$ cat src/rtl/n64_poll_engine.sv
// N64 controller poll engine.
// Each trigger in IDLE sends the 0x01 poll command on the open-drain data line.
// It then receives the 32-bit status word and publishes it with a one-cycle valid strobe.
// Ports:
//   clk, rst (sync, active-high)   : clock and reset
//   trigger                         : one-cycle start pulse, ignored while busy
//   data_in                         : raw asynchronous pad level
//   data_oe                         : 1 = pull pad low, 0 = release
//   buttons / valid                 : last good status word (bit 31 first received) + strobe
//   busy / timeout_err              : transaction in flight / RX abandoned strobe
module n64_poll_engine #(
  parameter int CYC_US     = 12,
  parameter int TIMEOUT_US = 200
) (
  input  logic        clk,
  input  logic        rst,
  input  logic        trigger,
  input  logic        data_in,
  output logic        data_oe,
  output logic [31:0] buttons,
  output logic        valid,
  output logic        busy,
  output logic        timeout_err
);

  localparam int BIT_CYC = 4 * CYC_US;
  localparam int TO_CYC  = TIMEOUT_US * CYC_US;
  localparam int CW      = $clog2(TO_CYC + 1);

  typedef enum logic [2:0] {
    IDLE    = 3'd0,
    TX      = 3'd1,
    TX_STOP = 3'd2,
    RX_WAIT = 3'd3,
    RX_BIT  = 3'd4,
    DONE    = 3'd5
  } state_t;

  state_t         state, state_nxt;
  logic [CW-1:0]  cnt;
  logic [4:0]     bit_cnt;
  logic [31:0]    shreg;
  logic           sync1, sync2, sync_prev;
  logic           fall;
  logic           tx_bit_end;
  logic           rx_sample;

  // Two-flop synchroniser plus one history flop for edge detection.
  // Idle level of the line is high, so all three reset to 1.
  always_ff @(posedge clk) begin
    if (rst) begin
      sync1     <= 1'b1;
      sync2     <= 1'b1;
      sync_prev <= 1'b1;
    end else begin
      sync1     <= data_in;
      sync2     <= sync1;
      sync_prev <= sync2;
    end
  end

  assign fall       = sync_prev & ~sync2;
  assign tx_bit_end = (state == TX) && (cnt == CW'(BIT_CYC - 1));
  assign rx_sample  = (state == RX_BIT) && (cnt == CW'(2 * CYC_US - 1));

  // State register
  always_ff @(posedge clk) begin
    if (rst) state <= IDLE;
    else     state <= state_nxt;
  end

  // Next-state logic
  always_comb begin
    state_nxt = state;
    case (state)
      IDLE:    if (trigger) state_nxt = TX;
      TX:      if (tx_bit_end && bit_cnt == 5'd0) state_nxt = TX_STOP;
      TX_STOP: if (cnt == CW'(CYC_US - 1)) state_nxt = RX_WAIT;
      // A falling edge takes priority over the timeout terminal count.
      RX_WAIT: begin
        if (fall)                        state_nxt = RX_BIT;
        else if (cnt == CW'(TO_CYC))     state_nxt = IDLE;
      end
      RX_BIT:  if (rx_sample) state_nxt = (bit_cnt == 5'd0) ? DONE : RX_WAIT;
      DONE:    state_nxt = IDLE;
      default: state_nxt = IDLE;
    endcase
  end

  // Datapath: shared cycle counter, bit counter, shift register, status word.
  always_ff @(posedge clk) begin
    if (rst) begin
      cnt     <= '0;
      bit_cnt <= 5'd0;
      shreg   <= 32'd0;
      buttons <= 32'd0;
    end else begin
      // Counter restarts on every state change and on each TX bit boundary;
      // parked at zero while idle so it can never wrap.
      if (state_nxt != state || tx_bit_end || state == IDLE || state == DONE)
        cnt <= '0;
      else
        cnt <= cnt + CW'(1);

      case (state)
        IDLE: begin
          if (trigger) begin
            bit_cnt <= 5'd7;
            shreg   <= 32'h0000_0001;
          end
        end
        TX: begin
          if (tx_bit_end) begin
            shreg <= shreg << 1;
            if (bit_cnt != 5'd0) bit_cnt <= bit_cnt - 5'd1;
          end
        end
        TX_STOP: begin
          if (state_nxt == RX_WAIT) bit_cnt <= 5'd31;
        end
        RX_BIT: begin
          if (rx_sample) begin
            shreg <= {shreg[30:0], sync2};
            // Publish on the 32nd bit so buttons is already new while valid is high.
            if (bit_cnt == 5'd0) buttons <= {shreg[30:0], sync2};
            else                 bit_cnt <= bit_cnt - 5'd1;
          end
        end
        default: ;
      endcase
    end
  end

  // Outputs. TX sends shreg[7]: '1' = short low pulse, '0' = long low pulse.
  always_comb begin
    data_oe     = 1'b0;
    valid       = 1'b0;
    busy        = (state != IDLE);
    timeout_err = 1'b0;
    case (state)
      TX:      data_oe = shreg[7] ? (cnt < CW'(CYC_US)) : (cnt < CW'(3 * CYC_US));
      TX_STOP: data_oe = 1'b1;
      RX_WAIT: timeout_err = !fall && (cnt == CW'(TO_CYC));
      DONE:    valid = 1'b1;
      default: ;
    endcase
  end

endmodule

$ cat config.mk
export PLATFORM = ihp-sg13g2
export DESIGN_NAME = n64_poll_engine
export DESIGN_NICKNAME = d
export VERILOG_FILES = /design/src/rtl/n64_poll_engine.sv
export SDC_FILE = /design/constraint.sdc
export NUM_CORES = 1
export LEC_CHECK = 0
export ABC_AREA = 0
export BUFFER_PORTS_ARGS = -buffer_cell sg13g2_buf_2
export CAP_MARGIN = 20
export CORE_UTILIZATION = 46
export DETAILED_ROUTE_END_ITERATION = 7
export PLACE_DENSITY = 0.76
export SLEW_MARGIN = 0
export SYNTH_ARGS = -nofsm -noshare
export SYNTH_HDL_FRONTEND = slang
export SYNTH_SLANG_ARGS = --single-unit
$ cat constraint.sdc
create_clock -name clk -period 3.6 [get_ports clk]
set_input_delay 0.18 -clock clk [delete_from_list [all_inputs] [get_ports clk]]
set_output_delay 0.18 -clock clk [all_outputs]
set_load 0.02 [all_outputs]
# Word-level counts from Yosys, hierarchy flattened
# Index checks and enable logic that the tools add are counted.
[totals]
ff_bits = 86
in_bits = 4
out_inout_bits = 36
elab_cells = 72
[op_classes]
n_addsub = 2
magnitude_cmp = 2
eq_ne = 17
mux = 23
n_bitwise = 2
reduce_logical = 18
[op_table]
columns = ["operator", "n"]
rows = [
  ["2-to-1 mux 31 bit", 3],
  ["one-hot mux 31 bit (3 select lines)", 1],
  ["2-to-1 mux 5 bit", 6],
  ["2-to-1 mux 3 bit", 7],
  ["one-hot mux 5 bit (4 select lines)", 1],
  ["one-hot mux 3 bit (5 select lines)", 1],
  ["adder 12 x 1 -> 12 bit, second input constant", 1],
  ["== test 12 bit, second input constant", 1],
  ["== test 12 x 4 -> 1 bit, second input constant", 1],
  ["== test 12 x 5 -> 1 bit, second input constant", 1],
  ["== test 12 x 6 -> 1 bit, second input constant", 1],
  ["less-than comparator 12 x 4 -> 1 bit, second input constant", 1],
  ["less-than comparator 12 x 6 -> 1 bit, second input constant", 1],
  ["!= test 2 bit, second input constant", 5],
  ["== test 3 x 2 -> 1 bit, second input constant", 3],
  ["AND reduction 7 bit", 1],
  ["== test 3 bit, second input constant", 2],
  ["nonzero test 3 bit", 2],
  ["zero test 5 bit", 1],
  ["nonzero test 5 bit", 1],
  ["subtractor 5 x 1 -> 5 bit, second input constant", 1],
  ["logical AND 1 bit", 4],
  ["AND reduction 4 bit", 1],
  ["nonzero test 4 bit", 1],
  ["12 further kinds", 16],
]

# Longest topological paths before layout
# Gate-level depths: netlist (run 1).
[depth]
depth_word = 10
depth_mapped = 9
ltp_nobuf = 6

# Worst setup path before layout (run 1)
# OpenSTA, ideal clock, no wires.
[synth_path]
kind = "register -> register"
start = "reg cnt[8]"
end = "reg bit_cnt[1]"
setup_ps = 138
t_arrival_ps = 1266
required_time_ps = 3462
slack_ps = 2196
path_stages_with_launch = 7
n_path_buf = 0
synth_period_minus_slack_ps = 1404
cell_sequence = "dfrbpq_1 or3_1 or4_1 a221oi_1 nand3_1 or2_1 a221oi_1"
[synth_via]
elab_chain_len = 8
elab_cells_between_ends = 18
cone_classes = "eq/ne (8); mux (6); reduce/logical (4)"
[synth_lines]
columns = ["item", "line", "text"]
rows = [
  ["from (decl)", "40", "logic [CW-1:0] cnt;"],
  ["from (signal assigned)", "103", "cnt <= cnt + CW'(1);"],
  ["== test 12 x 6 -> 1 bit", "63", "assign tx_bit_end = (state == TX) && (cnt == CW'(BIT_CYC - 1));"],
  ["logical AND 1 bit", "63", ""],
  ["logical AND 1 bit", "77", "TX: if (tx_bit_end && bit_cnt == 5'd0) state_nxt = TX_STOP;"],
  ["2-to-1 mux 3 bit", "77", ""],
  ["one-hot mux 3 bit (5 select lines)", "75", "case (state)"],
  ["== test 3 x 2 -> 1 bit", "119", "if (state_nxt == RX_WAIT) bit_cnt <= 5'd31;"],
  ["!= test 2 bit (no line)", "-", ""],
  ["AND reduction 7 bit (no line) (*)", "-", ""],
  ["to (signal assigned)", "115", "if (bit_cnt != 5'd0) bit_cnt <= bit_cnt - 5'd1;"],
  ["to (signal assigned)", "126", "else bit_cnt <= bit_cnt - 5'd1;"],
  ["to (decl)", "41", "logic [4:0] bit_cnt;"],
]
# Every way passes the cells marked *; elsewhere a longest branch is shown, timed or not.
# A chain may end at the register's enable or synchronous reset.

# Worst setup path in the final report (run 1)
[layout_path]
start = "reg cnt[2]"
end = "reg shreg[28]"
[layout_via]
elab_chain_len = 4
elab_cells_between_ends = 7
cone_classes = "eq/ne (4); reduce/logical (3)"
[layout_lines]
columns = ["item", "line", "text"]
rows = [
  ["== test 12 x 5 -> 1 bit or == test 12 x 6 -> 1 bit (tied branches)", "64, 63", ""],
  ["logical AND 1 bit, on equally long branches", "64, 63", ""],
  ["!= test 2 bit (no line)", "-", ""],
  ["AND reduction 4 bit (no line) (*)", "-", ""],
  ["to (signal assigned)", "114", "shreg <= shreg << 1;"],
  ["to (signal assigned)", "123", "shreg <= {shreg[30:0], sync2};"],
  ["to (decl)", "42", "logic [31:0] shreg;"],
]
# Marked as above.

==> qor.yml, run 1 <==
sta:
  period_share_pct: 52.5
  tns_ps: 0
  fin_crit_ps: 1890
  tightest_slew_ps: 454
  fanout_violations: 1
  hold_slack_ps: 67.6
  finalClockSkew_ps: 3.86
  slew_violations: 0
  max_freq_ghz: 0.530
  hold_violations: 0
  finalSetupViolCount: 0
  rsz0062_at_grt: "false"
  slew_headroom_pct: 81.9
setup_path:
  start_kind: "register"
  critPathKind: "reg2reg"
  r2r_setup_slack_ps: 1710
  cp-end-kind: "register"
  arrival_ps: 2090
  required_ps: 3800
  r2r_cells: 8
  timing.rr.end: "shreg[28]$_SDFFE_PP0P_"
  cp_max_fo: 8
  r2r-start: "cnt[2]$_SDFF_PP0_"
floorplan:
  start_util_pct: 47.8
  fp-row-count: 33
  die_h_um: 164
  num_tap_cells: 0
  pin_count: 40
  die_x_um: 164
  coreArea_um2: 16000
  die_area_um2: 26900
clock_tree:
  clock-sinks: 86
  path_clk_slew_ps: 40
  clock_path_buffers: 2
  cts_buffers: 17
  cts_root_buf: "buf_4"
  clock_latency_ps: 340
  cts_max_level: 4
  cts_setup_buffers: 0
  cts_tree: "done"
min_path:
  hp-class: "in2reg"
  hold_end: "state[0]$_SDFF_PP0_"
  worstHoldStart: "trigger"
  whs_path_depth: 3
final_layout:
  final_area_um2: 9020
  drive_gt1_share_pct: 9.79
  utilization_pct: 56.4
  final_common_cell: "nand2_1"
  antenna_cells: 0
  mostFrequentLayoutCells: "nand2_1 (109), dfrbpq_1 (86), tiehi (86), a21oi_1 (75)"
  layout.nets: 619
  area_delta_synth_final_pct: 18.1
  fillers: 885
power_and_ir_drop:
  swShare_pct: 15.7
  p_sw_mw: 0.311
  clockPowerShare_pct: 29.6
  power.leakage_nw: 470
  combPwrFrac_pct: 4.5
  powerDensity_nw_per_um2: 220
  ir_drop_uv: 2370
  power.internal_mw: 1.67
  p_seq_share_pct: 65.9
placement:
  place_area_um2: 8560
  port-buffer-count: 39
  place_congestion: 0.463
  dp_hpwl_um: 9600
synth:
  ys.flop_type: "dfrbpq_1"
  netlist_top_cells_area: "dfrbpq_1 (55%), nand2_1 (10%), a21oi_1 (8.9%)"
  seq_area_frac_synth_pct: 55.1
  ys_types: 33
  syn_avg_cell_area_um2: 16.4
  ys_ff_latch: 86
  synth_top_area_share_pct: 55.1
  syn_area_um2: 7640
  ys_warn_count: 1
  synth.largest_area_cell: "dfrbpq_1"
  postSynthCellCount: 467
grt:
  grt_max_degree: 17
  grt_pass1_vias: 3596
  grt_pass1_wl_um: 21200
  antenna_found_initial: 0
  track_usage_pct: 6.79
  overflow: 0
routing:
  wl_metal4_um: 296
  wl_metal3_um: 5530
  metal2Wirelength_um: 6580
  wire_per_inst_um: 20.0
  dr.pass1.iters: 5
  route.detailed.drc: 0
  routed_wl_um: 12400
  viasPerCell: 5.61
  ant_nets: 0
  drt_iter0_markers: 246
  num_vias: 3493
run_status:
  status: "finished, violations left"
  violations: "fanout limit"
flow_run:
  drv_cap: 0
-- power by group through the flow --
stage | Clock, mW | Combinational, mW | Sequential (mW)
after floorplan | 0 | 0.0685 | 1.32
after global placement | 0 | 0.0830 | 1.32
after detailed placement | 0 | 0.0849 | 1.32
after CTS | 0.605 | 0.0862 | 1.31
after global routing | 0.644 | 0.101 | 1.31
final | 0.586 | 0.0886 | 1.31
-- routing by layer --
metal | up-vias | part of all wire, % | track usage (%)
Metal1 | 1867 | - | -
Metal5 | - | 0.27 | 0
Metal4 | 5 | 2.4 | 0
Metal3 | 63 | 44 | 10.6
Metal2 | 1558 | 53 | 17.3
-- final cells by class --
type                            instances  area (um^2)  area share (%)
Sequential cell                        86         4210            46.7
Clock inverter                         10         54.4           0.603
Multi-Input combinational cell        337         3050            33.8
Inverter                               10         54.4           0.603
Timing Repair Buffer                   77          639            7.08
Tie cell                               86          624            6.92
Clock buffer                           17          392            4.34
-- worst max path at each step --
stage / startpoint / endpoint / slack, ps
5_1_grt: bit_cnt[0]$_SDFFE_PP0P_ / buttons[25]$_SDFFE_PP0P_ / 1490
3_5_place_dp: cnt[2]$_SDFF_PP0_ / shreg[28]$_SDFFE_PP0P_ / 1720
3_3_place_gp: cnt[2]$_SDFF_PP0_ / shreg[26]$_SDFFE_PP0P_ / 1810
4_1_cts: cnt[2]$_SDFF_PP0_ / shreg[28]$_SDFFE_PP0P_ / 1700
6_report: cnt[2]$_SDFF_PP0_ / shreg[28]$_SDFFE_PP0P_ / 1710
2_1_floorplan: cnt[8]$_SDFF_PP0_ / bit_cnt[1]$_SDFFE_PP0P_ / 2200
-- flip-flops by register name (all words and copies together) (netlist names) --
name       flops
state          3
sync_prev      1
cnt           12
bit_cnt        5
shreg         31
buttons       32
sync1          1
sync2          1
-- critical path, cell delays in order, from the launching register on --
cell,delay (ps)
dfrbpq_1,270
and4_1,270
and4_1,250
a22oi_1,100
a21oi_1,250
buf_1,200
buf_1,190
nand3_1,130
a21oi_1,100
-- cell families (layout without fill, tap and decap cells) --
logic type / Yosys count / in the layout / share of synthesized area (%)
AO/OA/AOI/OAI: 94 / 94 / 11.7
buffers and inverters: 43 / 114 / 4.91
AND/OR/NAND/NOR: 231 / 231 / 25.8
multiplexers: 1 / 1 / 0.237
XOR/XNOR: 11 / 11 / 2.09
flip-flops: 86 / 86 / 55.1
other: 1 / 86 / 0.0950
-- synthesized netlist by cell type (3+ instances only) --
cell	count
nor3_1	10
buf_4	5
nor2_1	16
or2_1	7
buf_1	19
or3_1	3
and2_1	17
a221oi_1	5
dfrbpq_1	86
a21o_1	3
xor2_1	4
nor2b_1	7
o21ai_1	8
nand2b_1	3
buf_2	7
and4_1	3
a22oi_1	3
a21oi_1	75
nand2_1	109
xnor2_1	7
nand3_1	39
inv_1	10
nand4_1	5
-- stage by stage --
stage          instances  worst slack, ps  power [mW]
6_report             623             1710        1.98
5_1_grt              623             1490        2.05
4_1_cts              623             1700        2.00
3_5_place_dp         595             1720        1.40
3_3_place_gp         595             1810        1.40
2_1_floorplan        552             2200        1.39
-- timing repair --
| item | 4_1_cts | 5_1_grt |
|---|---|---|
| endpoints found under the hold margin | 1 | 0 |
| gates resized for setup | 0 | 0 |
| endpoints found under the setup margin | 0 | 0 |
| hold buffers | 1 | 0 |
(Power assumes the default switching activity.)
==> run 2, diff against run 1 <==
PLACE_DENSITY = 0.79   (was 0.76)
clock period = 1.7 ns   (was 3.6 ns; I/O delays follow)
==> qor.yml, run 2 (synthesis gave the netlist of run 1 again) <==
run_status:
  status: "finished, violations left"
  violations: "fanout limit"
sta:
  slew_headroom_pct: 88.0
  tightest_slew_ps: 300
  finalClockSkew_ps: 4.66
  fin_crit_ps: 1600
  tns_ps: 0
  period_share_pct: 94.2
  setup_slack_ps: 98.9
  finalSetupViolCount: 0
  hold_violations: 0
  fanout_violations: 1
  slew_violations: 0
  max_freq_ghz: 0.625
final_layout:
  area_delta_synth_final_pct: 20.6
  antenna_cells: 0
  final_common_cell: "nand2_1"
  reg.largest.list: "buttons x32, shreg x31, cnt x12"
  layout.nets: 638
  top_register: "buttons"
  mostFrequentLayoutCells: "nand2_1 (108), tiehi (86), dfrbpq_1 (85), a21oi_1 (75), buf_2 (47)"
  utilization_pct: 57.7
  final_area_um2: 9220
  largest_register_ffs: 32
  fillers: 879
  drive_gt1_share_pct: 11.4
routing:
  drt_iter0_markers: 286
  route.detailed.drc: 0
  num_vias: 3620
  routed_wl_um: 12700
  wire_per_inst_um: 19.7
  dr.pass1.iters: 5
  ant_nets: 0
  viasPerCell: 5.64
setup_path:
  cp-end-kind: "register"
  required_ps: 1900
  critPathKind: "reg2reg"
  slowest_stage: "and4_2"
  r2r_setup_slack_ps: 100
  arrival_ps: 1800
  start_kind: "register"
  cp_max_fo: 8
  max_stage_delay_ps: 270
  crit_chain: "and4_2, and4_1, a22oi_1, a21oi_1, buf_2, buf_2, nand3_1, a21oi_1"
floorplan:
  fp-row-count: 33
  pin_count: 40
  num_tap_cells: 0
  start_util_pct: 47.8
  die_x_um: 164
  die_h_um: 164
  coreArea_um2: 16000
  die_area_um2: 26900
min_path:
  hp-class: "reg2reg"
grt:
  overflow: 0
  grt_max_degree: 17
  antenna_found_initial: 0
  busiest_layer: "Metal2"
  track_usage_pct: 6.77
  grt_util_metal4_pct: 0.188
  grt_pass1_vias: 3598
  grt_pass1_wl_um: 21300
  grtUsagemetal2_pct: 17.2
  gr-usage-metal3_pct: 10.4
placement:
  place_congestion: 0.473
  port-buffer-count: 39
  dp_hpwl_um: 9970
  place_area_um2: 8680
  post-place-ws_ps: 52.4
clock_tree:
  cts_buffers: 17
  cts_max_level: 4
  clock_latency_ps: 330
  path_clk_slew_ps: 30
  clock-sinks: 86
  cts_root_buf: "buf_4"
  clock_path_buffers: 2
  cts_tree: "done"
power_and_ir_drop:
  ir_drop_uv: 5560
  total_power_mw: 4.20
  power.leakage_nw: 463
  powerDensity_nw_per_um2: 456
flow_run:
  drv_cap: 0
## run 2: cell types whose count changed in the layout (fill, tap and decap cells not counted)
cell,before,now
buf_2,39,47
nand2_2,0,1
nand2_1,109,108
dfrbpq_2,0,1
dfrbpq_1,86,85
buf_8,16,17
and4_1,3,2
buf_1,37,45
dlygate4sd3_1,1,3
and4_2,0,1
## run 2: final cells by class
type / count / area (um^2) / share of cell area (%)
inverters: 10 / 54.4 / 0.591
tie cells: 86 / 624 / 6.77
clock inverters: 10 / 54.4 / 0.591
repair buffers: 96 / 826 / 8.96
multi-input cells: 337 / 3050 / 33.1
flip-flops and latches: 86 / 4210 / 45.7
clock buffers: 17 / 392 / 4.25
## run 2: path summary, 6_finish.rpt
path | startpoint | endpoint | cells after the start
setup / recovery | cnt[3]$_SDFF_PP0_ | shreg[16]$_SDFFE_PP0P_ | 8
hold / removal | sync1$_SDFF_PP1_ | sync2$_SDFF_PP1_ | 1
setup reg to reg | cnt[3]$_SDFF_PP0_ | shreg[16]$_SDFFE_PP0P_ | 8
hold reg to reg | sync1$_SDFF_PP1_ | sync2$_SDFF_PP1_ | 1
## run 2: report_power, final
part / switching, mW / internal [mW] / total [mW]
sequential: 0.0135 / 2.75 / 2.77
clock: 0.504 / 0.726 / 1.23
combinational: 0.135 / 0.0675 / 0.202
## run 2: per-layer routing
layer	wire length, um	up-vias
Metal1	-	1907
Metal2	6710	1598
Metal3	5440	115
Metal4	529	0
Metal5	0	-
## run 2: worst max-delay path: cells and delay by family (launching register included)
kind	cells	cell delay [ps]
buffers and inverters	2	290
DFF	1	250
and+or+nand+nor	3	610
AOI/OAI and AO/OA	3	330
## run 2: stage by stage
stage,hold slack [ps],std cells
3_3_place_gp,251,608
2_1_floorplan,190,552
3_5_place_dp,254,608
6_report,286,642
4_1_cts,271,638
5_1_grt,270,642
## run 2: timing repair
item	CTS	global route
setup buffers	0	4
resized for setup	0	6
hold buffers	3	0
endpoints found under the setup margin	0	50
endpoints found under the hold margin	5	0
